### src/rtl/ext_bus_pkg.sv
// rtl/ext_bus_pkg.sv - shared types and defaults for the external data-bus sequencer
package ext_bus_pkg;

    localparam int DW_DEFAULT   = 16;
    localparam int WAIT_DEFAULT = 2;
    localparam int TURN_DEFAULT = 1;

    // Level of nrd/nwr when no strobe is asserted
    localparam logic STROBE_OFF = 1'b1;

    typedef enum logic [2:0] {
        ST_IDLE,
        ST_SETUP,
        ST_STROBE,
        ST_HOLD,
        ST_TURN
    } BusState;

endpackage

### src/rtl/ext_data_bus_seq_if.sv
// rtl/ext_data_bus_seq_if.sv - request handshake and pad-side bus signals of the sequencer
interface ext_data_bus_seq_if import ext_bus_pkg::*; #(
    parameter int DW = DW_DEFAULT
) ();

    logic          req;
    logic          we;
    logic [DW-1:0] wdata;
    logic          ack;
    logic [DW-1:0] rdata;
    logic          busy;
    logic [DW-1:0] pad_a;
    logic [DW-1:0] pad_tn;
    logic [DW-1:0] pad_zi;
    logic          nrd;
    logic          nwr;

    // Sequencer side: takes requests and pad return data, drives pads and strobes
    modport slave (
        input  req, we, wdata, pad_zi,
        output ack, rdata, busy, pad_a, pad_tn, nrd, nwr
    );

    // Requester / pad-model side
    modport master (
        output req, we, wdata, pad_zi,
        input  ack, rdata, busy, pad_a, pad_tn, nrd, nwr
    );

endinterface

### src/rtl/ext_bus_wait_ctr.sv
// rtl/ext_bus_wait_ctr.sv - 4-bit loadable down-counter with zero flag for WAIT and TURN timing
module ext_bus_wait_ctr (
    input  logic       MasterClock,
    input  logic       RESET,
    input  logic       load,
    input  logic [3:0] loadValue,
    input  logic       dec,
    output logic       zero
);

    logic [3:0] count;

    // Load has priority; decrement saturates at zero so STROBE can idle here while extended
    always_ff @(posedge MasterClock or posedge RESET) begin
        if (RESET) begin
            count <= 4'd0;
        end else if (load) begin
            count <= loadValue;
        end else if (dec && (count != 4'd0)) begin
            count <= count - 4'd1;
        end
    end

    assign zero = (count == 4'd0);

endmodule

### src/rtl/ext_data_bus_seq.sv
// rtl/ext_data_bus_seq.sv - external data-bus cycle sequencer (optional EXT_READY_EN ready extension)
module ext_data_bus_seq import ext_bus_pkg::*; #(
    parameter int DW   = DW_DEFAULT,
    parameter int WAIT = WAIT_DEFAULT,
    parameter int TURN = TURN_DEFAULT
) (
    input  logic                    MasterClock,
    input  logic                    RESET,
    ext_data_bus_seq_if.slave       bus
`ifdef EXT_READY_EN
    ,
    input  logic                    ext_ready
`endif
);

    // Counter preloads: the counter reaches zero on the last cycle of the phase
    localparam logic [3:0] WAIT_LOAD = 4'(WAIT - 1);
    localparam logic [3:0] TURN_LOAD = (TURN > 0) ? 4'(TURN - 1) : 4'd0;

    BusState       state;
    BusState       nextState;
    logic          isWrite;
    logic [DW-1:0] padA;
    logic [DW-1:0] padTn;
    logic [DW-1:0] rdataReg;
    logic          nrdReg;
    logic          nwrReg;
    logic          ackReg;
    logic          busyReg;

    logic [DW-1:0] nextTn;
    logic          nextNrd;
    logic          nextNwr;
    logic          nextAck;
    logic          accept;
    logic          captureRead;
    logic          ctrLoad;
    logic [3:0]    ctrValue;
    logic          ctrDec;
    logic          ctrZero;
    logic          readyOk;

`ifdef EXT_READY_EN
    logic readyMeta;
    logic readySync;

    // Two-flop synchroniser; resets to ready so a tied-high ext_ready never stretches STROBE
    always_ff @(posedge MasterClock or posedge RESET) begin
        if (RESET) begin
            readyMeta <= 1'b1;
            readySync <= 1'b1;
        end else begin
            readyMeta <= ext_ready;
            readySync <= readyMeta;
        end
    end

    assign readyOk = readySync;
`else
    assign readyOk = 1'b1;
`endif

    ext_bus_wait_ctr u_wait_ctr (
        .MasterClock (MasterClock),
        .RESET       (RESET),
        .load        (ctrLoad),
        .loadValue   (ctrValue),
        .dec         (ctrDec),
        .zero        (ctrZero)
    );

    // Next state and next registered pad/strobe values for the coming cycle
    always_comb begin
        nextState   = state;
        nextTn      = '0;
        nextNrd     = STROBE_OFF;
        nextNwr     = STROBE_OFF;
        nextAck     = 1'b0;
        accept      = 1'b0;
        captureRead = 1'b0;
        ctrLoad     = 1'b0;
        ctrValue    = 4'd0;
        ctrDec      = 1'b0;
        case (state)
            ST_IDLE: begin
                if (bus.req) begin
                    accept    = 1'b1;
                    nextState = ST_SETUP;
                    nextTn    = {DW{bus.we}};
                end
            end
            ST_SETUP: begin
                nextState = ST_STROBE;
                ctrLoad   = 1'b1;
                ctrValue  = WAIT_LOAD;
                nextTn    = {DW{isWrite}};
                nextNrd   = isWrite ? STROBE_OFF : 1'b0;
                nextNwr   = isWrite ? 1'b0 : STROBE_OFF;
            end
            ST_STROBE: begin
                nextTn = {DW{isWrite}};
                if (ctrZero && readyOk) begin
                    nextState   = ST_HOLD;
                    nextAck     = 1'b1;
                    // pad_zi now carries the pin value seen during the strobe, so rdata is valid with ack
                    captureRead = !isWrite;
                end else begin
                    ctrDec  = 1'b1;
                    nextNrd = isWrite ? STROBE_OFF : 1'b0;
                    nextNwr = isWrite ? 1'b0 : STROBE_OFF;
                end
            end
            ST_HOLD: begin
                if (!isWrite && (TURN > 0)) begin
                    nextState = ST_TURN;
                    ctrLoad   = 1'b1;
                    ctrValue  = TURN_LOAD;
                end else begin
                    nextState = ST_IDLE;
                end
            end
            ST_TURN: begin
                if (ctrZero) begin
                    nextState = ST_IDLE;
                end else begin
                    ctrDec = 1'b1;
                end
            end
            default: nextState = ST_IDLE;
        endcase
    end

    // State and output registers; reset releases the bus at once
    always_ff @(posedge MasterClock or posedge RESET) begin
        if (RESET) begin
            state    <= ST_IDLE;
            isWrite  <= 1'b0;
            padA     <= '0;
            padTn    <= '0;
            rdataReg <= '0;
            nrdReg   <= STROBE_OFF;
            nwrReg   <= STROBE_OFF;
            ackReg   <= 1'b0;
            busyReg  <= 1'b0;
        end else begin
            state   <= nextState;
            padTn   <= nextTn;
            nrdReg  <= nextNrd;
            nwrReg  <= nextNwr;
            ackReg  <= nextAck;
            busyReg <= (nextState != ST_IDLE);
            if (accept) begin
                isWrite <= bus.we;
                if (bus.we) begin
                    padA <= bus.wdata;
                end
            end
            if (captureRead) begin
                rdataReg <= ~bus.pad_zi;
            end
        end
    end

    assign bus.pad_a  = padA;
    assign bus.pad_tn = padTn;
    assign bus.rdata  = rdataReg;
    assign bus.nrd    = nrdReg;
    assign bus.nwr    = nwrReg;
    assign bus.ack    = ackReg;
    assign bus.busy   = busyReg;

endmodule

### src/flat_wrapper.sv
// flat-port wrapper written by rule: the top's interface ports become plain ports
module ext_data_bus_seq_flat import ext_bus_pkg::*;
#(
    parameter int DW   = DW_DEFAULT,
    parameter int WAIT = WAIT_DEFAULT,
    parameter int TURN = TURN_DEFAULT
)
  (MasterClock, RESET, bus_req, bus_we, bus_wdata, bus_pad_zi, bus_ack, bus_rdata, bus_busy, bus_pad_a, bus_pad_tn, bus_nrd, bus_nwr);
  ext_data_bus_seq_if #(.DW(DW)) bus_i ();
  input  logic MasterClock;
  input  logic RESET;
  input wire logic [$bits(bus_i.req)-1:0] bus_req;
  input wire logic [$bits(bus_i.we)-1:0] bus_we;
  input wire logic [$bits(bus_i.wdata)-1:0] bus_wdata;
  input wire logic [$bits(bus_i.pad_zi)-1:0] bus_pad_zi;
  output wire logic [$bits(bus_i.ack)-1:0] bus_ack;
  output wire logic [$bits(bus_i.rdata)-1:0] bus_rdata;
  output wire logic [$bits(bus_i.busy)-1:0] bus_busy;
  output wire logic [$bits(bus_i.pad_a)-1:0] bus_pad_a;
  output wire logic [$bits(bus_i.pad_tn)-1:0] bus_pad_tn;
  output wire logic [$bits(bus_i.nrd)-1:0] bus_nrd;
  output wire logic [$bits(bus_i.nwr)-1:0] bus_nwr;
  assign bus_i.req = bus_req;
  assign bus_i.we = bus_we;
  assign bus_i.wdata = bus_wdata;
  assign bus_i.pad_zi = bus_pad_zi;
  assign bus_ack = bus_i.ack;
  assign bus_rdata = bus_i.rdata;
  assign bus_busy = bus_i.busy;
  assign bus_pad_a = bus_i.pad_a;
  assign bus_pad_tn = bus_i.pad_tn;
  assign bus_nrd = bus_i.nrd;
  assign bus_nwr = bus_i.nwr;
  ext_data_bus_seq #(.DW(DW), .WAIT(WAIT), .TURN(TURN)) u_core (.MasterClock(MasterClock), .RESET(RESET), .bus(bus_i));
endmodule
### config.mk
export PLATFORM = ihp-sg13g2
export DESIGN_NAME = ext_data_bus_seq_flat
export DESIGN_NICKNAME = d
export VERILOG_FILES = /design/src/rtl/ext_bus_pkg.sv /design/src/rtl/ext_data_bus_seq_if.sv /design/src/rtl/ext_bus_wait_ctr.sv /design/src/rtl/ext_data_bus_seq.sv /design/src/flat_wrapper.sv
export SDC_FILE = /design/constraint.sdc
export NUM_CORES = 1
export LEC_CHECK = 0
export BUFFER_PORTS_ARGS = -buffer_cell sg13g2_buf_2
export CAP_MARGIN = 10
export CORE_UTILIZATION = 44
export CTS_BUF_LIST = sg13g2_buf_8 sg13g2_buf_16
export DETAILED_ROUTE_END_ITERATION = 16
export PLACE_DENSITY = 0.77
export RECOVER_POWER = 25
export SLEW_MARGIN = 20
export SYNTH_ARGS = -nofsm -noshare
export SYNTH_HDL_FRONTEND = slang
export SYNTH_SLANG_ARGS = --single-unit
### constraint.sdc
create_clock -name MasterClock -period 1.1 [get_ports MasterClock]
set_clock_uncertainty 0.1 [all_clocks]
set_input_delay 0.11 -clock MasterClock [delete_from_list [all_inputs] [get_ports MasterClock]]
set_output_delay 0.11 -clock MasterClock [all_outputs]
set_load 0.005 [all_outputs]
### ihp-sg13g2_excerpts/config.mk
# Some lines of ihp-sg13g2/config.mk
# The design's config.mk overrides what is set with ?=.
export DONT_USE_CELLS += \
sg13g2_lgcp_1 \
sg13g2_sighold \
sg13g2_slgcp_1 \
sg13g2_dfrbp_2
export MIN_ROUTING_LAYER    ?= Metal2
export MAX_ROUTING_LAYER    ?= Metal5
### ihp-sg13g2_excerpts/tech.lef
# Some lines of ihp-sg13g2/lef/sg13g2_tech.lef
LAYER Metal1
  TYPE ROUTING ;
  DIRECTION HORIZONTAL ;
  PITCH 0.42 ;
  WIDTH 0.16 ;
END Metal1
LAYER Metal2
  TYPE ROUTING ;
  DIRECTION VERTICAL ;
  PITCH 0.48 ;
  WIDTH 0.20 ;
END Metal2
LAYER Metal3
  TYPE ROUTING ;
  DIRECTION HORIZONTAL ;
  PITCH 0.42 ;
  WIDTH 0.20 ;
END Metal3
LAYER Metal4
  TYPE ROUTING ;
  DIRECTION VERTICAL ;
  PITCH 0.48 ;
  WIDTH 0.20 ;
END Metal4
LAYER Metal5
  TYPE ROUTING ;
  DIRECTION HORIZONTAL ;
  PITCH 0.42 ;
  WIDTH 0.20 ;
END Metal5
# Some lines of ihp-sg13g2/lef/sg13g2_stdcell.lef
SITE CoreSite
  CLASS CORE ;
  SIZE 0.48 BY 3.78 ;
END CoreSite
### ihp-sg13g2_excerpts/setRC.tcl
# Some lines of ihp-sg13g2/setRC.tcl
# Resistance in kohm and capacitance in pF, per um of wire. Final timing uses extracted values instead.
set_layer_rc -layer Metal2 -resistance 2.53519E-03 -capacitance 1.69121E-04
set_layer_rc -layer Metal3 -resistance 1.54329E-03 -capacitance 1.82832E-04
set_layer_rc -layer Metal4 -resistance 6.31424E-04 -capacitance 1.66454E-04
set_layer_rc -layer Metal5 -resistance 6.84051E-04 -capacitance 8.57431E-05
set_wire_rc -signal -resistance 2.07259E-03 -capacitance 1.73072E-04
set_wire_rc -clock -resistance 2.48603E-03 -capacitance 1.44812E-04
### ihp-sg13g2_excerpts/cells.lib
/* Excerpt of the cell library that the flow read, with its values unchanged. Cells: for some kinds
   of gate, the type with the most instances after synthesis of run 1. It also covers part of the
   worst setup path after synthesis of run 1. Delay tables are given for some arcs of that path, cut
   to the rows and columns near its slews and loads. The other tables are samples, cut to their
   first index points. Other cells, attributes and tables are omitted. */
/* ihp-sg13g2/lib/sg13g2_stdcell_typ_1p20V_25C.lib */
library (sg13g2_stdcell_typ_1p20V_25C) {
  delay_model : table_lookup;
  capacitive_load_unit (1,pf);
  leakage_power_unit : "1pW";
  time_unit : "1ns";
  voltage_unit : "1V";
  input_threshold_pct_fall : 50;
  input_threshold_pct_rise : 50;
  nom_temperature : 25;
  nom_voltage : 1.2;
  output_threshold_pct_fall : 50;
  output_threshold_pct_rise : 50;
  slew_lower_threshold_pct_fall : 20;
  slew_lower_threshold_pct_rise : 20;
  slew_upper_threshold_pct_fall : 80;
  slew_upper_threshold_pct_rise : 80;
  operating_conditions (sg13g2_stdcell_typ_1p20V_25C) {
    process : 1;
    temperature : 25;
    voltage : 1.2;
  }
  lu_table_template (TIMING_DELAY_7x7ds1) {
    variable_1 : input_net_transition;
    variable_2 : total_output_net_capacitance;
  }
  power_lut_template (passive_POWER_7x1ds1) {
    variable_1 : input_transition_time;
  }
  cell (sg13g2_a21oi_1) {
    area : 9.072;
    pin (Y) {
      direction : "output";
      function : "!((A1*A2)+B1)";
      timing () {
        related_pin : "A2";
        timing_sense : negative_unate;
        timing_type : combinational;
        cell_fall (TIMING_DELAY_7x7ds1) {
          index_1 ("0.0186, 0.0966");
          index_2 ("0.001, 0.0234, 0.039");
          values ( \
            "0.0437264, 0.138243, 0.202253", \
            "0.0725252, 0.175583, 0.240124" \
          );
        }
      }
    }
    pin (A1) {
      direction : "input";
      capacitance : 0.00301392;
      rise_capacitance : 0.00298592;
      fall_capacitance : 0.00304192;
    }
    pin (A2) {
      direction : "input";
      capacitance : 0.00304949;
      rise_capacitance : 0.00309582;
      fall_capacitance : 0.00300316;
    }
    pin (B1) {
      direction : "input";
      capacitance : 0.00287829;
      rise_capacitance : 0.0029488;
      fall_capacitance : 0.00280779;
    }
  }
  cell (sg13g2_buf_4) {
    area : 14.5152;
    pin (X) {
      direction : "output";
      function : "A";
      timing () {
        related_pin : "A";
        timing_sense : positive_unate;
        timing_type : combinational;
        cell_rise (TIMING_DELAY_7x7ds1) {
          index_1 ("0.0966, 0.174");
          index_2 ("0.001, 0.0936, 0.156");
          values ( \
            "0.112562, 0.189354, 0.233147", \
            "0.142069, 0.221334, 0.264958" \
          );
        }
      }
    }
    pin (A) {
      direction : "input";
      capacitance : 0.00370215;
      rise_capacitance : 0.0038592;
      fall_capacitance : 0.00354511;
    }
  }
  cell (sg13g2_buf_8) {
    area : 23.5872;
    pin (X) {
      direction : "output";
      function : "A";
      timing () {
        related_pin : "A";
        timing_sense : positive_unate;
        timing_type : combinational;
        cell_rise (TIMING_DELAY_7x7ds1) {
          index_1 ("0.0186, 0.0966");
          index_2 ("0.001, 0.1872");
          values ( \
            "0.0558704, 0.128711", \
            "0.0936785, 0.167695" \
          );
        }
      }
    }
    pin (A) {
      direction : "input";
      capacitance : 0.00856578;
      rise_capacitance : 0.00870885;
      fall_capacitance : 0.00842272;
    }
  }
  cell (sg13g2_dfrbpq_1) {
    area : 48.9888;
    cell_leakage_power : 510.516;
    pin (Q) {
      direction : "output";
      function : "IQ";
      timing () {
        related_pin : "CLK";
        timing_sense : non_unate;
        timing_type : rising_edge;
        cell_fall (TIMING_DELAY_7x7ds1) {
          index_1 ("0.0186, 0.0966");
          index_2 ("0.001, 0.0234");
          values ( \
            "0.154285, 0.209118", \
            "0.191894, 0.246853" \
          );
        }
      }
    }
    pin (CLK) {
      direction : "input";
      capacitance : 0.00276968;
      rise_capacitance : 0.00296935;
      fall_capacitance : 0.00253673;
      internal_power () {
        rise_power (passive_POWER_7x1ds1) {
          index_1 ("0.0186, 0.0966");
          values ( \
            "0.0110468, 0.0106605" \
          );
        }
      }
    }
    pin (D) {
      direction : "input";
      capacitance : 0.00141962;
      rise_capacitance : 0.00140953;
      fall_capacitance : 0.00142972;
    }
    pin (RESET_B) {
      direction : "input";
      capacitance : 0.00508666;
      rise_capacitance : 0.00509659;
      fall_capacitance : 0.00507838;
    }
    ff (IQ,IQN) {
      clear : "RESET_B'";
      clocked_on : "CLK";
      next_state : "D";
    }
  }
  cell (sg13g2_mux2_1) {
    area : 18.144;
    cell_leakage_power : 246.339;
    pin (X) {
      direction : "output";
      function : "(!S*A0)+(S*A1)";
    }
    pin (A0) {
      direction : "input";
      capacitance : 0.00278055;
      rise_capacitance : 0.00282301;
      fall_capacitance : 0.00273808;
    }
    pin (A1) {
      direction : "input";
      capacitance : 0.00288461;
      rise_capacitance : 0.0029269;
      fall_capacitance : 0.00284232;
    }
    pin (S) {
      direction : "input";
      capacitance : 0.00505031;
      rise_capacitance : 0.00509659;
      fall_capacitance : 0.00500403;
    }
  }
  cell (sg13g2_nor2_1) {
    area : 7.2576;
    cell_leakage_power : 82.9235;
    pin (Y) {
      direction : "output";
      function : "!(A+B)";
    }
    pin (A) {
      direction : "input";
      capacitance : 0.00304068;
      rise_capacitance : 0.00301218;
      fall_capacitance : 0.00306918;
    }
    pin (B) {
      direction : "input";
      capacitance : 0.00291906;
      rise_capacitance : 0.00299277;
      fall_capacitance : 0.00284534;
    }
  }
  cell (sg13g2_nor4_2) {
    area : 21.7728;
    pin (Y) {
      direction : "output";
      function : "!(A+B+C+D)";
      timing () {
        related_pin : "D";
        timing_sense : negative_unate;
        timing_type : combinational;
        cell_rise (TIMING_DELAY_7x7ds1) {
          index_1 ("0.0186, 0.0966, 0.174");
          index_2 ("0.001, 0.0468, 0.078");
          values ( \
            "0.0622659, 0.339914, 0.524625", \
            "0.0865372, 0.365531, 0.550956", \
            "0.10441, 0.392836, 0.578081" \
          );
        }
      }
    }
    pin (A) {
      direction : "input";
      capacitance : 0.00575888;
      rise_capacitance : 0.00569235;
      fall_capacitance : 0.0058254;
    }
    pin (B) {
      direction : "input";
      capacitance : 0.00571716;
      rise_capacitance : 0.00569981;
      fall_capacitance : 0.0057345;
    }
    pin (C) {
      direction : "input";
      capacitance : 0.00567206;
      rise_capacitance : 0.00570015;
      fall_capacitance : 0.00564397;
    }
    pin (D) {
      direction : "input";
      capacitance : 0.00553397;
      rise_capacitance : 0.00571868;
      fall_capacitance : 0.00534926;
    }
  }
  cell (sg13g2_or4_1) {
    area : 14.5152;
    pin (X) {
      direction : "output";
      function : "(A+B+C+D)";
      timing () {
        related_pin : "A";
        timing_sense : positive_unate;
        timing_type : combinational;
        cell_fall (TIMING_DELAY_7x7ds1) {
          index_1 ("0.0186, 0.0966");
          index_2 ("0.001, 0.0234");
          values ( \
            "0.186325, 0.273292", \
            "0.21251, 0.299456" \
          );
        }
      }
    }
    pin (A) {
      direction : "input";
      capacitance : 0.00258785;
      rise_capacitance : 0.00260102;
      fall_capacitance : 0.00257468;
    }
    pin (B) {
      direction : "input";
      capacitance : 0.00249715;
      rise_capacitance : 0.00253225;
      fall_capacitance : 0.00246206;
    }
    pin (C) {
      direction : "input";
      capacitance : 0.00246439;
      rise_capacitance : 0.00251537;
      fall_capacitance : 0.00241342;
    }
    pin (D) {
      direction : "input";
      capacitance : 0.00238229;
      rise_capacitance : 0.00248657;
      fall_capacitance : 0.00227801;
    }
  }
}
Use of the excerpt's cells after synthesis of run 1
{"cell": "dfrbpq_1", "n": 45, "area_um2": 2204.5}
{"cell": "nor2_1", "n": 20, "area_um2": 145.2}
{"cell": "mux2_1", "n": 18, "area_um2": 326.6}
{"cell": "a21oi_1", "n": 15, "area_um2": 136.1}
{"cell": "buf_8", "n": 3, "area_um2": 70.8}
{"cell": "buf_4", "n": 2, "area_um2": 29.0}
{"cell": "nor4_2", "n": 1, "area_um2": 21.8}
{"cell": "or4_1", "n": 1, "area_um2": 14.5}
{"cell": "other types (21)", "n": 65, "area_um2": 578.8}
{"cell": "total", "n": 170, "area_um2": 3527.2}

Slew, load and delay along the worst setup path after synthesis of run 1
No wires, ideal clock.
{"block": "synth_path_start", "path_kind": "reg-to-reg", "launch_clock_arrival_ns": 0.0000}
{"cell": "dfrbpq_1", "arc": "CLK -> Q", "edge_in_out": "rise -> fall", "in_slew_ns": 0.0000, "output_load_pF": 0.0202, "arc_delay_ns": 0.1922, "out_arrival_ns": 0.1922}
{"cell": "or4_1", "arc": "A -> X", "edge_in_out": "fall -> fall", "in_slew_ns": 0.0694, "output_load_pF": 0.0195, "arc_delay_ns": 0.2752, "out_arrival_ns": 0.4674}
{"cell": "nor4_2", "arc": "D -> Y", "edge_in_out": "fall -> rise", "in_slew_ns": 0.0947, "output_load_pF": 0.0065, "arc_delay_ns": 0.1196, "out_arrival_ns": 0.5870}
{"cell": "buf_4", "arc": "A -> X", "edge_in_out": "rise -> rise", "in_slew_ns": 0.1233, "output_load_pF": 0.0335, "arc_delay_ns": 0.1500, "out_arrival_ns": 0.7370}
{"cell": "buf_8", "arc": "A -> X", "edge_in_out": "rise -> rise", "in_slew_ns": 0.0536, "output_load_pF": 0.0310, "arc_delay_ns": 0.0846, "out_arrival_ns": 0.8216}
{"cell": "a21oi_1", "arc": "A2 -> Y", "edge_in_out": "rise -> fall", "in_slew_ns": 0.0304, "output_load_pF": 0.0014, "arc_delay_ns": 0.0499, "out_arrival_ns": 0.8715}
{"block": "synth_capture", "arrival_time_ns": 0.8715, "required_time_ns": 0.8783, "slack_ns": 0.0068}

==> results.md, run 1 <==
| Item | Value |
| --- | --- |
| Result of the run | completed |
| Post-layout worst setup margin | 0.0125 ns |
| Maximum buffer depth of the clock tree | 2 |
| Mux contribution to synthesized area | 0.0926 |
| Top post-synthesis cells by count | 45 x sg13g2_dfrbpq_1, 20 x sg13g2_nor2_1, 18 x sg13g2_mux2_1 |
| Pins Over Slew Limit | 0 |
| Worst hold slack across all endpoints | 0.0326 ns |
| Port bufs | 87 |
| Area inside the core boundary | 7720 sq um |
| Routed via count | 1,579 |
| Most repeated cell in the gate-level netlist after synthesis | sg13g2_dfrbpq_1 |
| Count of endpoints failing setup in the final report | 0 |
| Number of global-route vias before repair | 1,669 |
| Routing usage on Metal4 | 0 |
| Clock slew seen by the registers of the worst setup and hold paths | 0.03 ns |
| Global-route layer with the greatest usage | Metal2 |
| Compound-Gate Fraction of Synth Area | 0.0658 |
| Fraction of the yosys area taken by sequential cells | 0.625 |
| Relative max-transition margin | 0.906 |
| Synthesized instance count | 170 |
| Kind of critical path | flop to flop |
| Number of top-level design ports | 88 |
| Unrepaired setup endpoints after global routing | yes |
| Nets | 328 |
| Largest family of logic cells by synthesized area | simple AND/OR/NAND/NOR gates |
| Post-Synthesis Net Count | 206 |
| DRC | 0 |
| DRT Metal2 WL | 4.38 mm |
| Cell Area, Placed | 4340 sq um |
| Maxcap violations | 0 |
| Worst-Margin Slew | 0.237 ns |
| CTS sink count | 45 |
| Maximum vdd drop | 10.0 mV |
| CTS tree | built |
| Initial core utilization | 0.457 |
| Setup TNS after final layout | 0 ns |
| Required time reported for the critical path endpoint | 1.05 ns |
| Class of the tightest hold or removal check | input port to flop |
| Row count | 23 |
| Die Area | 15,500 sq um |
| Leakage | 211 nW |
| Clock buffer count from CTS | 9 |
| Wire length of the first global-routing pass | 11.3 mm |
| Detail-routed via count per cell | 5.39 |
| Tap cells | 0 |
| Metal3 wire len | 3.27 mm |
| Flip-flop and latch count after synthesis | 45 |
| Final GP Congestion | 0.560 |
| Metal3 Usage GRT | 0.100 |
| Worst Setup Slack post-DPL | -0.0336 ns |
| Metal4 routed wirelength | 67 um |
| Total power divided by cell area | 1330 nW/um^2 |
| Achievable Freq | 0.920 GHz |
| Count of warnings emitted by yosys | 1 |
| Starting DRC count in detailed routing | 83 |
| ANT cells | 0 |
| Kind of start point of the critical path | flop |
| Synth cell types | 29 |
| Area used by multi-input combinational logic | 1160 sq um |
| Count of placed standard cells including taps | 265 |
| Post-synthesis share of cell area spent on and, or, nand and nor gates | 0.134 |
| Number of antenna-violating nets in the routed design | 0 |
| Wire length per cell after detailed routing | 26.3 um |
| Final Core Density | 0.656 |
| Final cycle utilization of the critical path | 0.989 |
| Minimum clock period after layout | 1.09 ns |
| GR Overflow Total | 0 |
| Worst setup EP type | flop |
| Half-perimeter wire length of the detailed placement result | 5.77 mm |
| Data arrival time of the critical path | 1.04 ns |
| Global-route Metal2 utilization | 0.181 |
| Chip width | 125 um |
| First-pass detailed-route iteration total | 4 |
| DIE HEIGHT | 125 um |
| Maximum fanout along the worst path | 7 |
| Area occupied by registers | 2210 sq um |
| Cell area after synthesis | 3530 sq um |
| Share of the synthesized netlist area taken by xor and xnor gates | 0.00823 |
| Global Route Usage Sum | 0.0678 |
| Post-route non-filler standard cell count | 293 |
| Antenna violations before repair | 0 |
| Area share of the largest cell type after synthesis | 0.625 |
| Fraction of layout cells with a size suffix above 1 | 0.461 |
| Number of hold violations in the final report | 0 |
| Total Routed Length | 7.71 mm |
| Cell types occupying the most area after synthesis | sg13g2_dfrbpq_1 63%, sg13g2_mux2_1 9.3%, sg13g2_nor2_1 4.1% |
| Layout Area Growth over Synthesis | 43.6% |
| Most used flip-flop cell after synthesis | sg13g2_dfrbpq_1 |
| Maximum number of pins on one net before global-route repair | 9 |
| Buffer type at the clock tree root | sg13g2_buf_8 |
| Post-synthesis area per instance | 20.7 sq um |
| Filler instances | 372 |
| Source-to-sink clock delay at the later pin of the worst-skew pair | 0.17 ns |
| Count of H-tree levels built during CTS | 3 |
| Number of max-fanout violations in the final report | 0 |
| Cell type with the highest aggregate area in the netlist | sg13g2_dfrbpq_1 |
| Total Power Consumption | 6.76 mW |
| Area of all placed cells without fillers | 5070 sq um |
-- final cells by class --
type                    count  area share
clock buffers               9      0.0419
multi-input cells          97       0.228
inverters                   5     0.00537
flip-flops and latches     45       0.436
repair buffers            134       0.285
clock inverters             3     0.00322
-- what timing repair did --
item / 4_1_cts / 5_1_grt
hold buffers: 15 / 1
setup endpoints to repair: 7 / 35
resized for setup: 29 / 13
pin swaps: 2 / 6
endpoints found under the hold margin: 16 / 1
setup buffers: 1 / 0
-- placed cells by master, fill, tap and decap left out, types with 2 or more instances in the layout --
cell type / Yosys / final
sg13g2_a21oi_1: 15 / 7
sg13g2_a21oi_2: 0 / 8
sg13g2_a221oi_1: 2 / 2
sg13g2_and2_1: 3 / 3
sg13g2_buf_1: 16 / 19
sg13g2_buf_2: 2 / 89
sg13g2_buf_4: 2 / 2
sg13g2_buf_8: 3 / 16
sg13g2_dfrbpq_1: 45 / 43
sg13g2_dfrbpq_2: 0 / 2
sg13g2_dlygate4sd3_1: 0 / 16
sg13g2_inv_1: 5 / 8
sg13g2_mux2_1: 18 / 18
sg13g2_nand2_1: 8 / 7
sg13g2_nand2b_1: 5 / 5
sg13g2_nand3_1: 4 / 4
sg13g2_nor2_1: 20 / 7
sg13g2_nor2_2: 1 / 14
sg13g2_nor4_1: 3 / 3
sg13g2_o21ai_1: 6 / 6
-- metal layers --
metal | part of all wire | vias up
Metal1 | - | 846
Metal2 | 0.57 | 714
Metal3 | 0.42 | 19
Metal4 | 0.0087 | 0
Metal5 | 0 | -
-- worst max-delay path, cell delays in order, from the launching register on --
cell and delay, ns:
sg13g2_dfrbpq_1 0.18, sg13g2_or4_1 0.23, sg13g2_nor4_2 0.13, sg13g2_buf_8 0.14, sg13g2_buf_8 0.08, sg13g2_nand2b_1 0.07, sg13g2_o21ai_1 0.05
-- path summary, 6_finish.rpt --
| kind | from | end | slack (ns) | cells after the start |
|---|---|---|---|---|
| setup / recovery | u_core.u_wait_ctr.count[0] | u_core.bus.rdata[13] | 0.01 | 6 |
| hold / removal | bus_wdata[7] | u_core.bus.pad_a[7] | 0.03 | 2 |
| setup reg to reg | u_core.u_wait_ctr.count[0] | u_core.bus.rdata[13] | 0.01 | 6 |
| hold reg to reg | u_core.bus.rdata[15] | u_core.bus.rdata[15] | 0.19 | 2 |
| max in group asynchronous | RESET | u_core.bus.pad_a[0] | 0.29 | 4 |
| min in group asynchronous | RESET | u_core.bus.rdata[3] | 0.18 | 2 |
-- kinds of logic after synthesis --
group / count (synthesis)
AO/OA/AOI/OAI: 24
buffers and inverters: 28
AND/OR/NAND/NOR: 53
flip-flops: 45
XOR/XNOR: 2
multiplexers: 18
-- state kept, by name, summed over array words and instances (netlist names) --
register                 count
u_core.u_wait_ctr.count      4
u_core.bus.busy              1
u_core.bus.pad_a            16
u_core.isWrite               1
u_core.bus.nwr               1
u_core.bus.ack               1
u_core.state                 3
u_core.bus.pad_tn            1
u_core.bus.nrd               1
u_core.bus.rdata            16
-- power breakdown --
| group | internal (mW) | switching, mW |
|---|---|---|
| clock network | 0.609 | 0.398 |
| logic | 1.27 | 0.981 |
| registers | 3.22 | 0.282 |
Power figures use the tool's default switching activity.
==> run 2: changes to the inputs <==
--- a/config.mk
+++ b/config.mk
@@ -12,6 +12,7 @@
 export DETAILED_ROUTE_END_ITERATION = 16
 export PLACE_DENSITY = 0.77
 export RECOVER_POWER = 25
+export SETUP_SLACK_MARGIN = 0.15
 export SLEW_MARGIN = 20
 export SYNTH_ARGS = -nofsm -noshare
 export SYNTH_HDL_FRONTEND = slang
==> results.md, run 2 (synthesized netlist as in run 1, its figures left out) <==
| Item | Value |
| --- | --- |
| Unrepaired setup endpoints after global routing | yes |
| DRC | 0 |
| First-pass detailed-route iteration total | 4 |
| Violations in the final reports | setup timing |
| DRT Metal2 WL | 4.77 mm |
| Data arrival time of the critical path | 1.06 ns |
| CTS sink count | 45 |
| Wire length per cell after detailed routing | 27.0 um |
| Leakage | 204 nW |
| Pins Over Slew Limit | 0 |
| Number of buffers inserted by hold repair at cts | 15 |
| Final cycle utilization of the critical path | 1.01 |
| Highest cell delay on the worst timing path | 0.21 ns |
| Kind of start point of the critical path | flop |
| Number of top-level design ports | 88 |
| Half-perimeter wire length of the detailed placement result | 5.72 mm |
| Minimum clock period after layout | 1.11 ns |
| Nets | 352 |
| Global Route Usage Sum | 0.0711 |
| CTS tree | built |
| Maximum buffer depth of the clock tree | 2 |
| Maximum vdd drop | 11.0 mV |
| GR Overflow Total | 0 |
| Maxcap violations | 0 |
| Total power divided by cell area | 1330 nW/um^2 |
| Detail-routed via count per cell | 5.39 |
| Chip width | 125 um |
| Number of max-fanout violations in the final report | 0 |
| Clock buffer count from CTS | 9 |
| Worst-Margin Slew | 0.248 ns |
| Count of endpoints failing setup in the final report | 1 |
| Result of the run | complete, but fails checks |
| Relative max-transition margin | 0.901 |
| Post-route non-filler standard cell count | 321 |
| Metal3 wire len | 3.51 mm |
| Port bufs | 87 |
| Total Power Consumption | 7.27 mW |
| Commonest cells after routing, fill and taps aside | 95 x sg13g2_buf_2, 39 x sg13g2_dfrbpq_1, 34 x sg13g2_buf_1 |
| Count of placed standard cells including taps | 266 |
| Number of antenna-violating nets in the routed design | 0 |
| DIE HEIGHT | 125 um |
| Antenna violations before repair | 0 |
| Required time reported for the critical path endpoint | 1.05 ns |
| Die Area | 15,500 sq um |
| Post-layout worst setup margin | -0.0133 ns |
| ANT cells | 0 |
| Worst path bufs/invs | 2 |
| Number of global-route vias before repair | 1,758 |
| Count of H-tree levels built during CTS | 3 |
| Most common library cell in the layout ignoring fill and taps | sg13g2_buf_2 |
| Number of hold violations in the final report | 0 |
| Gate family responsible for the most delay along the worst path | simple AND/OR/NAND/NOR gates |
| Area inside the core boundary | 7720 sq um |
| Buffer type at the clock tree root | sg13g2_buf_8 |
| Fraction of layout cells with a size suffix above 1 | 0.502 |
| Wire length of the first global-routing pass | 12.1 mm |
| Row count | 23 |
| Layout Area Growth over Synthesis | 54.8% |
| Chain of cells forming the critical path | or4_1 -> nor4_2 -> buf_8 -> buf_16 -> nand2b_1 -> o21ai_1 |
| CP max-delay cell | sg13g2_or4_1 |
| Clock slew seen by the registers of the worst setup and hold paths | 0.03 ns |
| Routed via count | 1,729 |
| Starting DRC count in detailed routing | 111 |
| Initial core utilization | 0.457 |
| Maximum number of pins on one net before global-route repair | 9 |
| Class of the tightest hold or removal check | input port to flop |
| Final GP Congestion | 0.562 |
| Maximum fanout along the worst path | 7 |
| Kind of critical path | flop to flop |
| Worst setup EP type | flop |
| Metal4 routed wirelength | 379 um |
| Achievable Freq | 0.898 GHz |
| Source-to-sink clock delay at the later pin of the worst-skew pair | 0.17 ns |
| Total Routed Length | 8.67 mm |
| Tap cells | 0 |
-- run 2: final timing paths --
kind	startpoint	endpoint	slack [ns]	cells past startpoint
setup / recovery	u_core.u_wait_ctr.count[2]	u_core.bus.rdata[14]	-0.01	6
hold / removal	bus_pad_zi[14]	u_core.bus.rdata[14]	0.01	2
setup reg to reg	u_core.u_wait_ctr.count[2]	u_core.bus.rdata[14]	-0.01	6
hold reg to reg	u_core.bus.rdata[15]	u_core.bus.rdata[15]	0.19	2
max in group asynchronous	RESET	u_core.bus.busy	0.38	3
min in group asynchronous	RESET	u_core.bus.rdata[3]	0.31	3
-- run 2: what timing repair did --
action | 4_1_cts | 5_1_grt
pin swaps | 6 | 16
hold endpoints to repair | 16 | 1
setup endpoints to repair | 40 | 44
gates resized for setup | 20 | 38
setup buffers | 11 | 13
-- run 2: through the flow --
| stage | hold WS (ns) | setup TNS, ns | cell area [sq um] | setup slack, ns | utilization |
|---|---|---|---|---|---|
| after floorplan | 0.0822 | 0 | 3630 | 0.0277 | - |
| after CTS | -0.0130 | -0.103 | 5140 | -0.0223 | 0.665 |
| final | 0.0111 | -0.0133 | 5460 | -0.0133 | 0.707 |
| after detailed placement | 0.143 | -0.0139 | 4450 | -0.00929 | 0.576 |
| after global placement | 0.141 | 0 | 4450 | 0.00541 | 0.576 |
| after global routing | 0.0118 | -0.519 | 5460 | -0.0787 | 0.707 |
-- run 2: worst register-to-register path, stage delays in order (launching register included) --
cell	delay [ns]
sg13g2_dfrbpq_2	0.20
sg13g2_or4_1	0.21
sg13g2_nor4_2	0.13
sg13g2_buf_8	0.14
sg13g2_buf_16	0.08
sg13g2_nand2b_1	0.07
sg13g2_o21ai_1	0.06
-- run 2: report_power, final --
part,internal (mW),switching [mW]
logic,1.56,1.14
clock network,0.621,0.425
registers,3.23,0.293
total,5.41,1.86
-- run 2: final cells by class --
type	count	area, sq um
fill	296	2260
sequential	45	2220
timing repair buffer	158	1750
multi-input combinational	97	1220
clock buffer	9	212
clock inverter	7	38.1
inverter	5	29.0
-- run 2: layer usage --
| metal | part of all wire | vias up | global-route usage |
|---|---|---|---|
| Metal1 | - | 895 | - |
| Metal2 | 0.55 | 781 | 0.187 |
| Metal3 | 0.41 | 53 | 0.107 |
| Metal4 | 0.044 | 0 | 0 |
| Metal5 | 0 | - | 0 |
==> run 3: changes to the inputs <==
--- a/config.mk
+++ b/config.mk
@@ -5,12 +5,14 @@
 export SDC_FILE = /design/constraint.sdc
 export NUM_CORES = 1
 export LEC_CHECK = 0
+export ABC_AREA = 1
 export BUFFER_PORTS_ARGS = -buffer_cell sg13g2_buf_2
 export CAP_MARGIN = 10
-export CORE_UTILIZATION = 44
+export CORE_UTILIZATION = 53
 export CTS_BUF_LIST = sg13g2_buf_8 sg13g2_buf_16
 export DETAILED_ROUTE_END_ITERATION = 16
-export PLACE_DENSITY = 0.77
+export GPL_ROUTABILITY_DRIVEN = 0
+export PLACE_DENSITY = 0.87
 export RECOVER_POWER = 25
 export SETUP_SLACK_MARGIN = 0.15
 export SLEW_MARGIN = 20
==> constraint.sdc (replaced) <==
create_clock -name MasterClock -period 1.32 [get_ports MasterClock]
set_clock_uncertainty 0.1 [all_clocks]
set_input_delay 0.132 -clock MasterClock [delete_from_list [all_inputs] [get_ports MasterClock]]
set_output_delay 0.132 -clock MasterClock [all_outputs]
set_load 0.005 [all_outputs]
==> results.md, run 3 <==
| Item | Value |
| --- | --- |
| Initial core utilization | 0.558 |
| Kind of critical path | flop to flop |
| DIE HEIGHT | 118 um |
| Maximum fanout along the worst path | 5 |
| Highest cell delay on the worst timing path | 0.20 ns |
| Maximum buffer depth of the clock tree | 2 |
| Routed via count | 1,765 |
| Final Core Density | 0.722 |
| Commonest cells after routing, fill and taps aside | 91 x sg13g2_buf_2, 42 x sg13g2_dfrbpq_1, 36 x sg13g2_inv_1 |
| CTS sink count | 45 |
| Chip width | 118 um |
| Wire length of the first global-routing pass | 11.3 mm |
| Crit path from | u_core.state[1] |
| Achievable Freq | 0.865 GHz |
| Required time reported for the critical path endpoint | 1.25 ns |
| CTS tree | built |
| Share of total power in combinational logic | 0.299 |
| Half-perimeter wire length of the detailed placement result | 5.86 mm |
| Cell types occupying the most area after synthesis | sg13g2_dfrbpq_1 60%, sg13g2_nand2_1 6.1%, sg13g2_inv_1 4.9% |
| ANT cells | 0 |
| Synthesized instance count | 223 |
| Result of the run | completed |
| Total power divided by cell area | 1130 nW/um^2 |
| Most common library cell in the layout ignoring fill and taps | sg13g2_buf_2 |
| Top post-synthesis cells by count | 45 x sg13g2_dfrbpq_1, 33 x sg13g2_inv_1, 31 x sg13g2_nand2_1 |
| Total Power Consumption | 5.39 mW |
| Data arrival time of the critical path | 1.09 ns |
| Filler instances | 283 |
| Fraction of layout cells with a size suffix above 1 | 0.374 |
| Number of cells on the critical path | 7 |
| Pins Over Slew Limit | 0 |
| Maxcap violations | 0 |
| Worst-Margin Slew | 0.267 ns |
| Gate family responsible for the most delay along the worst path | simple AND/OR/NAND/NOR gates |
| Capturing element of the worst setup path | u_core.bus.pad_a[15] |
| Kind of start point of the critical path | flop |
| Maximum vdd drop | 15.7 mV |
| Total Routed Length | 8.01 mm |
| Number of global-route vias before repair | 1,657 |
| Row count | 21 |
| Leakage | 153 nW |
| Sequential share of power | 0.546 |
| Most used flip-flop cell after synthesis | sg13g2_dfrbpq_1 |
| First-pass detailed-route iteration total | 4 |
| Worst path bufs/invs | 2 |
| Startpoint of the most critical register-to-register path | u_core.state[1] |
| Path depth of the worst reg2reg path | 7 |
| Post-synthesis area per instance | 16.5 sq um |
| Number of top-level design ports | 88 |
| Unrepaired setup endpoints after global routing | no |
| Post-route non-filler standard cell count | 329 |
| Setup TNS after final layout | 0 ns |
| Internal Pwr Total | 3.99 mW |
| CP max-delay cell | sg13g2_dfrbpq_2 |
| Count of endpoints failing setup in the final report | 0 |
| Number of hold violations in the final report | 0 |
| GR Overflow Total | 0 |
| Area share of the largest cell type after synthesis | 0.599 |
| Count of H-tree levels built during CTS | 3 |
| Setup slack of the most critical reg-to-reg path | 0.16 ns |
| Worst setup EP type | flop |
| Post-Synthesis Net Count | 259 |
| Clock buffer count from CTS | 9 |
| Number of antenna-violating nets in the routed design | 0 |
| Cell type with the highest aggregate area in the netlist | sg13g2_dfrbpq_1 |
| Starting DRC count in detailed routing | 105 |
| Tap cells | 0 |
| Die Area | 14,000 sq um |
| Buffer type at the clock tree root | sg13g2_buf_8 |
| Switching pwr | 1.40 mW |
| Port bufs | 87 |
| Area inside the core boundary | 6590 sq um |
| Clock slew seen by the registers of the worst setup and hold paths | 0.03 ns |
| Chain of cells forming the critical path | nor2_2 -> nand3_1 -> nor2b_2 -> buf_8 -> buf_2 -> nand2_1 -> o21ai_1 |
| Cell area after synthesis | 3680 sq um |
| Relative max-transition margin | 0.894 |
| Share of power burned in the clock network | 0.154 |
| Synth cell types | 18 |
| Capture instance of the worst register-to-register path | u_core.bus.pad_a[15] |
| Class of the tightest hold or removal check | input port to flop |
| Source-to-sink clock delay at the later pin of the worst-skew pair | 0.17 ns |
| Count of warnings emitted by yosys | 1 |
| Maximum number of pins on one net before global-route repair | 9 |
| Antenna violations before repair | 0 |
| Minimum clock period after layout | 1.16 ns |
| Flip-flop and latch count after synthesis | 45 |
| Final cycle utilization of the critical path | 0.875 |
| Detail-routed via count per cell | 5.36 |
| Fraction of the yosys area taken by sequential cells | 0.599 |
| Global Route Usage Sum | 0.0751 |
| Wire length per cell after detailed routing | 24.3 um |
| DRC | 0 |
| Nets | 364 |
| Layout Area Growth over Synthesis | 29.3% |
| Switching portion of total power | 0.260 |
| Number of buffers inserted by hold repair at cts | 0 |
| Count of placed standard cells including taps | 308 |
| Number of max-fanout violations in the final report | 0 |
| Most repeated cell in the gate-level netlist after synthesis | sg13g2_dfrbpq_1 |
[run 3: cells by family (layout without fill, tap and decap cells)]
logic type / count (synthesis) / after routing / share of synthesized area
buffers and inverters: 57 / 163 / 0.113
AO/OA/AOI/OAI: 38 / 38 / 0.0936
flip-flops: 45 / 45 / 0.599
XOR/XNOR: 2 / 2 / 0.00789
AND/OR/NAND/NOR: 81 / 81 / 0.186
[run 3: cell type report]
cell class	count	area, sq um	share of cell area
flip-flops and latches	45	2210	0.464
repair buffers	118	1080	0.226
multi-input cells	121	1070	0.224
clock buffers	9	212	0.0446
inverters	33	180	0.0377
clock inverters	3	16.3	0.00343
[run 3: through the flow]
| stage | area (sq um) | hold WS, ns | setup WS [ns] |
|---|---|---|---|
| final | 4760 | 0.0295 | 0.164 |
| after global routing | 4760 | 0.0266 | 0.0921 |
| after CTS | 4690 | 0.0203 | 0.149 |
| after detailed placement | 4410 | 0.174 | 0.114 |
| after global placement | 4410 | 0.166 | 0.132 |
| after floorplan | 3680 | 0.131 | 0.299 |
[run 3: worst min-delay path by stage]
stage	startpoint	end	depth (start not counted)
after floorplan	bus_wdata[0]	u_core.bus.pad_a[0]	2
after global placement	u_core.u_wait_ctr.count[3]	u_core.u_wait_ctr.count[3]	2
after detailed placement	u_core.bus.rdata[15]	u_core.bus.rdata[15]	2
after CTS	bus_wdata[8]	u_core.bus.pad_a[8]	3
after global routing	bus_wdata[11]	u_core.bus.pad_a[11]	3
final	bus_wdata[4]	u_core.bus.pad_a[4]	3
[run 3: layer usage]
metal	GRT usage	vias up	part of all wire	wire, um
Metal5	0	-	0	0
Metal4	0.00271	0	0.067	535
Metal3	0.0948	67	0.33	2660
Metal2	0.219	770	0.60	4810
Metal1	-	928	-	-
[run 3: timing repair]
item,in CTS,in global routing
gates cloned,0,0
gates resized for setup,7,12
endpoints found under the setup margin,29,34
setup buffers,6,3
pin swaps,3,4
[run 3: worst register-to-register path: cells and delay by family, from the launching register on]
family	cells	stage delay (ns)
simple gates	4	0.45
flops	1	0.20
buf+inv	2	0.20
compound gates	1	0.06
[run 3: power by group through the flow]
stage	registers [mW]	logic, mW	clock network, mW
after floorplan	2.93	0.811	0
after CTS	2.93	1.54	0.842
final	2.94	1.61	0.832
after global placement	2.92	1.44	0
after detailed placement	2.94	1.49	0
after global routing	2.99	1.79	0.887
